--- src/rtl/fetch_stage_if.sv ---
// Fetch-stage bus: instruction-memory port, hazard/redirect controls and IF/ID outputs.
interface fetch_stage_if;
  logic        hazard;
  logic        branch_taken;
  logic [31:0] branch_target;
  logic [31:0] instr_in;
  logic [31:0] pc;
  logic [31:0] id_pc;
  logic [31:0] id_instr;
  logic        id_valid;
  logic        misalign;
  logic [15:0] stall_cnt;
  logic [15:0] flush_cnt;

  modport master (
    output hazard, branch_taken, branch_target, instr_in,
    input  pc, id_pc, id_instr, id_valid, misalign, stall_cnt, flush_cnt
  );

  modport slave (
    input  hazard, branch_taken, branch_target, instr_in,
    output pc, id_pc, id_instr, id_valid, misalign, stall_cnt, flush_cnt
  );
endinterface

--- src/rtl/fetch_stage.sv ---
// Instruction fetch stage: PC generation, IF/ID register, stall/redirect handling and event counters.
module fetch_stage #(
  parameter logic [31:0] RESET_PC  = 32'h0000_0000,
  parameter logic [31:0] NOP_INSTR = 32'h0000_0013
) (
  input logic          clk,
  input logic          reset,
  fetch_stage_if.slave bus
);
  typedef enum logic {BOOT, RUN} state_t;

  state_t      state;
  logic [31:0] pc_q;
  logic [31:0] id_pc_q;
  logic [31:0] id_instr_q;
  logic        id_valid_q;
  logic        misalign_q;
  logic [15:0] stall_cnt_q;
  logic [15:0] flush_cnt_q;

  always_ff @(posedge clk) begin
    if (reset) begin
      state       <= BOOT;
      pc_q        <= RESET_PC;
      id_pc_q     <= '0;
      id_instr_q  <= NOP_INSTR;
      id_valid_q  <= 1'b0;
      misalign_q  <= 1'b0;
      stall_cnt_q <= '0;
      flush_cnt_q <= '0;
    end else begin
      misalign_q <= 1'b0;
      case (state)
        BOOT: begin
          // First word is fetched unconditionally; controls are not yet meaningful.
          state      <= RUN;
          id_pc_q    <= RESET_PC;
          id_instr_q <= bus.instr_in;
          id_valid_q <= 1'b1;
          pc_q       <= RESET_PC + 32'd4;
        end
        RUN: begin
          if (bus.branch_taken) begin
            pc_q       <= {bus.branch_target[31:2], 2'b00};
            id_pc_q    <= '0;
            id_instr_q <= NOP_INSTR;
            id_valid_q <= 1'b0;
            misalign_q <= |bus.branch_target[1:0];
            if (flush_cnt_q != '1) flush_cnt_q <= flush_cnt_q + 16'd1;
          end else if (bus.hazard) begin
            if (stall_cnt_q != '1) stall_cnt_q <= stall_cnt_q + 16'd1;
          end else begin
            pc_q       <= pc_q + 32'd4;
            id_pc_q    <= pc_q;
            id_instr_q <= bus.instr_in;
            id_valid_q <= 1'b1;
          end
        end
        default: state <= BOOT;
      endcase
    end
  end

  assign bus.pc        = pc_q;
  assign bus.id_pc     = id_pc_q;
  assign bus.id_instr  = id_instr_q;
  assign bus.id_valid  = id_valid_q;
  assign bus.misalign  = misalign_q;
  assign bus.stall_cnt = stall_cnt_q;
  assign bus.flush_cnt = flush_cnt_q;
endmodule

--- src/flat_wrapper.sv ---
// flat-port wrapper written by rule: the top's interface ports become plain ports
module fetch_stage_flat 
#(
  parameter logic [31:0] RESET_PC  = 32'h0000_0000,
  parameter logic [31:0] NOP_INSTR = 32'h0000_0013
)
  (clk, reset, bus_hazard, bus_branch_taken, bus_branch_target, bus_instr_in, bus_pc, bus_id_pc, bus_id_instr, bus_id_valid, bus_misalign, bus_stall_cnt, bus_flush_cnt);
  fetch_stage_if bus_i ();
  input logic clk;
  input logic reset;
  input wire logic [$bits(bus_i.hazard)-1:0] bus_hazard;
  input wire logic [$bits(bus_i.branch_taken)-1:0] bus_branch_taken;
  input wire logic [$bits(bus_i.branch_target)-1:0] bus_branch_target;
  input wire logic [$bits(bus_i.instr_in)-1:0] bus_instr_in;
  output wire logic [$bits(bus_i.pc)-1:0] bus_pc;
  output wire logic [$bits(bus_i.id_pc)-1:0] bus_id_pc;
  output wire logic [$bits(bus_i.id_instr)-1:0] bus_id_instr;
  output wire logic [$bits(bus_i.id_valid)-1:0] bus_id_valid;
  output wire logic [$bits(bus_i.misalign)-1:0] bus_misalign;
  output wire logic [$bits(bus_i.stall_cnt)-1:0] bus_stall_cnt;
  output wire logic [$bits(bus_i.flush_cnt)-1:0] bus_flush_cnt;
  assign bus_i.hazard = bus_hazard;
  assign bus_i.branch_taken = bus_branch_taken;
  assign bus_i.branch_target = bus_branch_target;
  assign bus_i.instr_in = bus_instr_in;
  assign bus_pc = bus_i.pc;
  assign bus_id_pc = bus_i.id_pc;
  assign bus_id_instr = bus_i.id_instr;
  assign bus_id_valid = bus_i.id_valid;
  assign bus_misalign = bus_i.misalign;
  assign bus_stall_cnt = bus_i.stall_cnt;
  assign bus_flush_cnt = bus_i.flush_cnt;
  fetch_stage #(.RESET_PC(RESET_PC), .NOP_INSTR(NOP_INSTR)) u_core (.clk(clk), .reset(reset), .bus(bus_i));
endmodule
--- config.mk ---
export PLATFORM = asap7
export DESIGN_NAME = fetch_stage_flat
export DESIGN_NICKNAME = d
export VERILOG_FILES = /design/src/rtl/fetch_stage_if.sv /design/src/rtl/fetch_stage.sv /design/src/flat_wrapper.sv
export SDC_FILE = /design/constraint.sdc
export NUM_CORES = 1
export LEC_CHECK = 0
export BUFFER_PORTS_ARGS = -buffer_cell BUFx2_ASAP7_75t_R
export CORE_MARGIN = 1.5
export CORE_UTILIZATION = 35
export CORNER = BC
export CTS_CLUSTER_SIZE = 40
export DETAILED_ROUTE_END_ITERATION = 6
export SLEW_MARGIN = 5
export SYNTH_ARGS = -nofsm -noshare
export SYNTH_HDL_FRONTEND = slang
export SYNTH_SLANG_ARGS = --single-unit
--- constraint.sdc ---
# times in ps, capacitances in fF
create_clock -name clk -period 300 [get_ports clk]
set_input_delay 30 -clock clk [delete_from_list [all_inputs] [get_ports clk]]
set_output_delay 30 -clock clk [all_outputs]
set_load 3 [all_outputs]
==> impl_metrics.ini, run 1 <==
[finish]
layoutNonFillerInstCount = 1124
postLayoutCoreUtil_pct = 45.9
nNetsFinal = 1062
final_common_cell = BUFx2
area_growth_pct = 28.8
final_cell_mix = BUFx2, INVx1, DFFHQNx1
stdcell_area_um2 = 118
final_layout_size_suffix_gt1_share_pct = 42.8
antenna_cells = 0
num-fill-cells = 1365

[routing]
drt_pass1_iterations = 4
wl_m3_um = 1060
routedWlPerCell_um = 2.14
vias_per_cell = 6.77
m4WireLength_um = 306
drc_errors = 0
wl_m2_um = 946
vias = 7614
wl_um = 2400
drtAntennaViolNets = 0
drtIter0Drc = 152

[logic_synthesis]
syn_area_per_cell_um2 = 0.121
ys_ff_latch = 127
async_reset_ff_share_pct = 0
synth_cells = 756
synth_area_um2 = 91.7
ys.flop_type = DFFHQNx1
synth_warnings = 1
synth.distinct_cells = 30
ys_seq_area_share_pct = 40.4

[setup_path]
r2r_slack_ps = 56
worstPathMaxFanout = 21
crit_cells = 6
crit_required_ps = 347
crit_path_start_kind = flip-flop
endpoint_kind = flip-flop
path_cells = OR4x1 > OR4x1 > BUFx3 > OR4x1 > AO21x1 > AOI221x1
path_buf_inv = 1
slowest_delay_ps = 57
reg2reg_depth = 6
arrival_ps = 292
crit_type = flip-flop to flip-flop
worst_path_most_repeated_cell = OR4x1
critPathSlowestCell = DFFHQNx1
path_delay_family = simple AND/OR/NAND/NOR gates

[placed_design]
portBuffers = 193
place_ws_ps = 58.8
post_dp_cell_area_um2 = 107
placed_cells = 1029
gp_congestion = 0.552
hpwlAfterDp_um = 1730

[floorplanning]
die_area_um2 = 368
die_h_um = 19.2
initial_core_util_pct = 35.6
io_pins = 198
design.core.area_um2 = 257
dieWidth_um = 19.2
num_rows = 59

[sta]
period_share_pct = 81.4
timing.fmax_mhz = 4090
clock_skew_ps = 4.82
worstMarginPinSlew_ps = 103
grt_setup_unrepaired = false
period_minus_slack_ps = 244
whs_ps = 3.11
relSlewSlack_pct = 67.7
drv_slew = 0
tns_ps = 0
setup_violations = 0
finalWorstSetupSlack_ps = 55.7
timing_hold_violations_final = 0

[pwr]
power_leakage_nw = 75.4
finalPower_mw = 1.80
p_per_area_nw_per_um2 = 15300
ir_worst_vdd_v = 0.00458

[clock_network]
clk_pin_slew_ps = 12
cts_resized = 0
clk_path_buf_depth = 2
cts_tree = done
postCtsSetupBuffers = 0
cts_sinks = 127
cts-hold-fix-buffers = 62
ctsRootBufferMaster = BUFx4
clk_latency_ps = 63
numCtsBuffers = 17
cts_max_level = 4

[global_routing]
grt_pass1_wl_um = 3640
grt_max_degree = 82
gr-total-overflow = 0
grt_pass1_vias = 6958
grt_usage_pct = 7.70

[hold_path]
min_path_type = input pin to flip-flop
hold_depth = 3

[outcome]
status = completed

[job]
maxCapViolCount = 0
## cell families (layout without fill, tap and decap cells)
| logic type | after synthesis | in the layout | synth area share [%] |
|---|---|---|---|
| flip-flops | 127 | 127 | 40.4 |
| AO/OA/AOI/OAI | 181 | 181 | 22.1 |
| AND/OR/NAND/NOR | 250 | 250 | 24.9 |
| other | 1 | 4 | 0.0477 |
| buffers and inverters | 188 | 435 | 10.9 |
| XOR/XNOR | 9 | 9 | 1.59 |
## flip-flops by register name, indices dropped and copies added (netlist names)
signal,flops
u_core.bus.id_instr,32
u_core.state,1
u_core.bus.misalign,1
u_core.bus.flush_cnt,16
u_core.bus.id_valid,1
u_core.bus.stall_cnt,16
u_core.bus.id_pc,30
u_core.bus.pc,30
## path summary, 6_finish.rpt
check	start	endpoint
worst min register to register	u_core.bus.stall_cnt[15]$_SDFFE_PP0P_	u_core.bus.stall_cnt[15]$_SDFFE_PP0P_
worst min-delay path	bus_branch_target[16]	u_core.bus.pc[16]$_SDFFE_PP0P_
worst max register to register	u_core.bus.pc[7]$_SDFFE_PP0P_	u_core.bus.pc[31]$_SDFFE_PP0P_
worst max-delay path	u_core.bus.pc[7]$_SDFFE_PP0P_	u_core.bus.pc[31]$_SDFFE_PP0P_
## routing by layer
layer | share of wire [%] | global-route usage [%] | vias to the layer above
M7 | 0 | 0 | -
M6 | 0 | 0 | 0
M5 | 3.5 | 2.01 | 0
M4 | 13 | 4.51 | 100
M3 | 44 | 14.2 | 481
M2 | 39 | 17.2 | 4008
M1 | - | - | 3025
## cell usage after synthesis, drive strengths merged (16+ instances only)
cell | number | area, um^2
INV | 134 | 5.86
DFFHQN | 127 | 37.0
AO21 | 55 | 4.81
BUF | 54 | 4.11
NAND2 | 52 | 4.55
OA211 | 51 | 5.95
AND3 | 48 | 4.20
AND2 | 42 | 3.67
OR3 | 37 | 3.24
OR4 | 28 | 2.86
OAI21 | 20 | 2.33
OR2 | 16 | 1.40
## tightest hold or removal path, delay by kind of cell
kind,cells,cell delay [ps]
AO/OA/AOI/OAI,2,34
buffers and inverters,1,11
## power breakdown
group	internal [mW]	leakage [nW]	switching [mW]	total, mW
Clock	0.634	6.58	0.281	0.915
Sequential	0.662	20.7	0.0153	0.678
Combinational	0.104	48.1	0.107	0.211
Total	1.40	75.4	0.403	1.80
## area by class of cell
type	count	area, um^2	share of cell area, %
Tie cell	4	0.175	0.148
Clock inverter	2	0.146	0.124
Tap cell	118	3.44	2.92
Inverter	134	5.89	4.99
Multi-Input combinational cell	440	44.6	37.8
Clock buffer	29	6.68	5.66
Sequential cell	127	37.0	31.4
Timing Repair Buffer	270	20.0	17.0
(Power assumes the default switching activity.)
==> run 2, diff against run 1 <==
- clock period: 300 -> 254 ps (I/O delays scaled with it)
==> impl_metrics.ini, run 2 (same netlist as run 1, synthesis figures left out) <==
[floorplanning]
die_h_um = 19.2
num_rows = 59
dieWidth_um = 19.2
io_pins = 198
initial_core_util_pct = 35.6
die_area_um2 = 368
design.core.area_um2 = 257

[sta]
tns_ps = 0
timing_hold_violations_final = 0
period_share_pct = 89.3
relSlewSlack_pct = 60.2
timing.fmax_mhz = 4410
clock_skew_ps = 4.53
grt_setup_unrepaired = false
setup_violations = 0
worstMarginPinSlew_ps = 127
period_minus_slack_ps = 227
drv_slew = 0

[finish]
final_layout_size_suffix_gt1_share_pct = 44.1
num-fill-cells = 1349
seqCellArea_um2 = 37.0
final_cell_mix = BUFx2, INVx1, DFFHQNx1
antenna_cells = 0
area_growth_pct = 29.9
largest_reg_flops = 32
layoutNonFillerInstCount = 1147
multi_input_area_um2 = 44.6
final_common_cell = BUFx2
nNetsFinal = 1084

[clock_network]
clk_latency_ps = 64
postCtsSetupBuffers = 0
cts_max_level = 4
cts_sinks = 127
cts_tree = done
clk_pin_slew_ps = 11
clk_path_buf_depth = 2
numCtsBuffers = 17
ctsRootBufferMaster = BUFx4

[global_routing]
grt_pass1_wl_um = 3690
grt_pass1_vias = 7099
grt_max_degree = 61
gr-total-overflow = 0
grt_usage_pct = 7.84

[setup_path]
slowest_delay_ps = 47
reg2reg_from = u_core.bus.pc[6]$_SDFFE_PP0P_
reg2reg_depth = 6
crit_type = flip-flop to flip-flop
endpoint_kind = flip-flop
path_cells = OR5x1 > OR4x1 > BUFx3 > OR3x1 > AO32x1 > OA211x2
arrival_ps = 286
r2r_slack_ps = 27
crit_required_ps = 313
critPathSlowestCell = DFFHQNx1
worstPathMaxFanout = 21
crit_path_start_kind = flip-flop
timing.rr.end = u_core.bus.pc[29]$_SDFFE_PP0P_
path_delay_family = simple AND/OR/NAND/NOR gates
path_buf_inv = 1

[hold_path]
min_path_type = input pin to flip-flop
min_from = bus_branch_target[11]
min_to = u_core.bus.pc[11]$_SDFFE_PP0P_
hold_depth = 4

[pwr]
p_per_area_nw_per_um2 = 16900
power_leakage_nw = 76.4
ir_worst_vdd_v = 0.00515
finalPower_mw = 2.01

[routing]
drc_errors = 0
drtIter0Drc = 153
drtAntennaViolNets = 0
vias = 7606
vias_per_cell = 6.63
routedWlPerCell_um = 2.11
drt_pass1_iterations = 4
wl_um = 2420

[outcome]
status = completed

[placed_design]
placed_cells = 1041
hpwlAfterDp_um = 1770
gp_congestion = 0.556
portBuffers = 193

[job]
maxCapViolCount = 0
[run 2: layer usage]
metal / routed length (um) / vias up / track usage [%]
M1: - / 3071 / -
M2: 934 / 3918 / 17.3
M3: 1070 / 512 / 14.4
M4: 322 / 101 / 4.62
M5: 84 / 2 / 2.26
M6: 0 / 2 / 0
M7: 5 / - / 0.139
[run 2: worst reg2reg max path, stage by stage (launching register included)]
cell and delay [ps]:
DFFHQNx1 47, OR5x1 41, OR4x1 26, BUFx3 27
OR3x1 40, AO32x1 23, OA211x2 22
[run 2: through the flow]
step	hold WS, ps	worst slack [ps]	util [%]	instance area (um^2)
5_1_grt	0.0164	22.4	46.3	119
6_report	2.29	27.1	46.3	119
3_5_place_dp	39.0	23.9	41.9	108
4_1_cts	0.149	30.1	46.1	119
2_1_floorplan	33.0	37.9	-	91.8
3_3_place_gp	38.7	26.8	41.9	108
[run 2: report_power, final]
| group | total [mW] | switching, mW | internal (mW) |
|---|---|---|---|
| clock network | 0.948 | 0.332 | 0.616 |
| logic | 0.262 | 0.131 | 0.130 |
| registers | 0.796 | 0.0144 | 0.782 |
| total | 2.01 | 0.478 | 1.53 |
[run 2: how the worst max path moves through the flow]
stage | endpoint | from | cells past startpoint | slack, ps
finish | u_core.bus.pc[29]$_SDFFE_PP0P_ | u_core.bus.pc[6]$_SDFFE_PP0P_ | 6 | 27
global route | u_core.bus.pc[29]$_SDFFE_PP0P_ | u_core.bus.pc[6]$_SDFFE_PP0P_ | 6 | 22
CTS | u_core.bus.pc[29]$_SDFFE_PP0P_ | u_core.bus.pc[6]$_SDFFE_PP0P_ | 6 | 30
detailed placement | u_core.bus.pc[29]$_SDFFE_PP0P_ | u_core.bus.pc[6]$_SDFFE_PP0P_ | 6 | 24
global placement | u_core.bus.pc[29]$_SDFFE_PP0P_ | u_core.bus.pc[6]$_SDFFE_PP0P_ | 6 | 27
floorplan | u_core.bus.pc[29]$_SDFFE_PP0P_ | u_core.bus.pc[9]$_SDFFE_PP0P_ | 6 | 38
[run 2: layout make-up]
type,instances,area share (%)
Multi-Input combinational cell,440,37.5
Timing Repair Buffer,292,18.5
Clock inverter,5,0.331
Sequential cell,127,31.1
Tap cell,118,2.89
Inverter,134,4.95
Tie cell,4,0.147
Clock buffer,27,4.63
[run 2: what timing repair did]
action / CTS / global route
hold endpoints to repair: 63 / 7
gates resized for setup: 0 / 0
hold buffers: 67 / 7
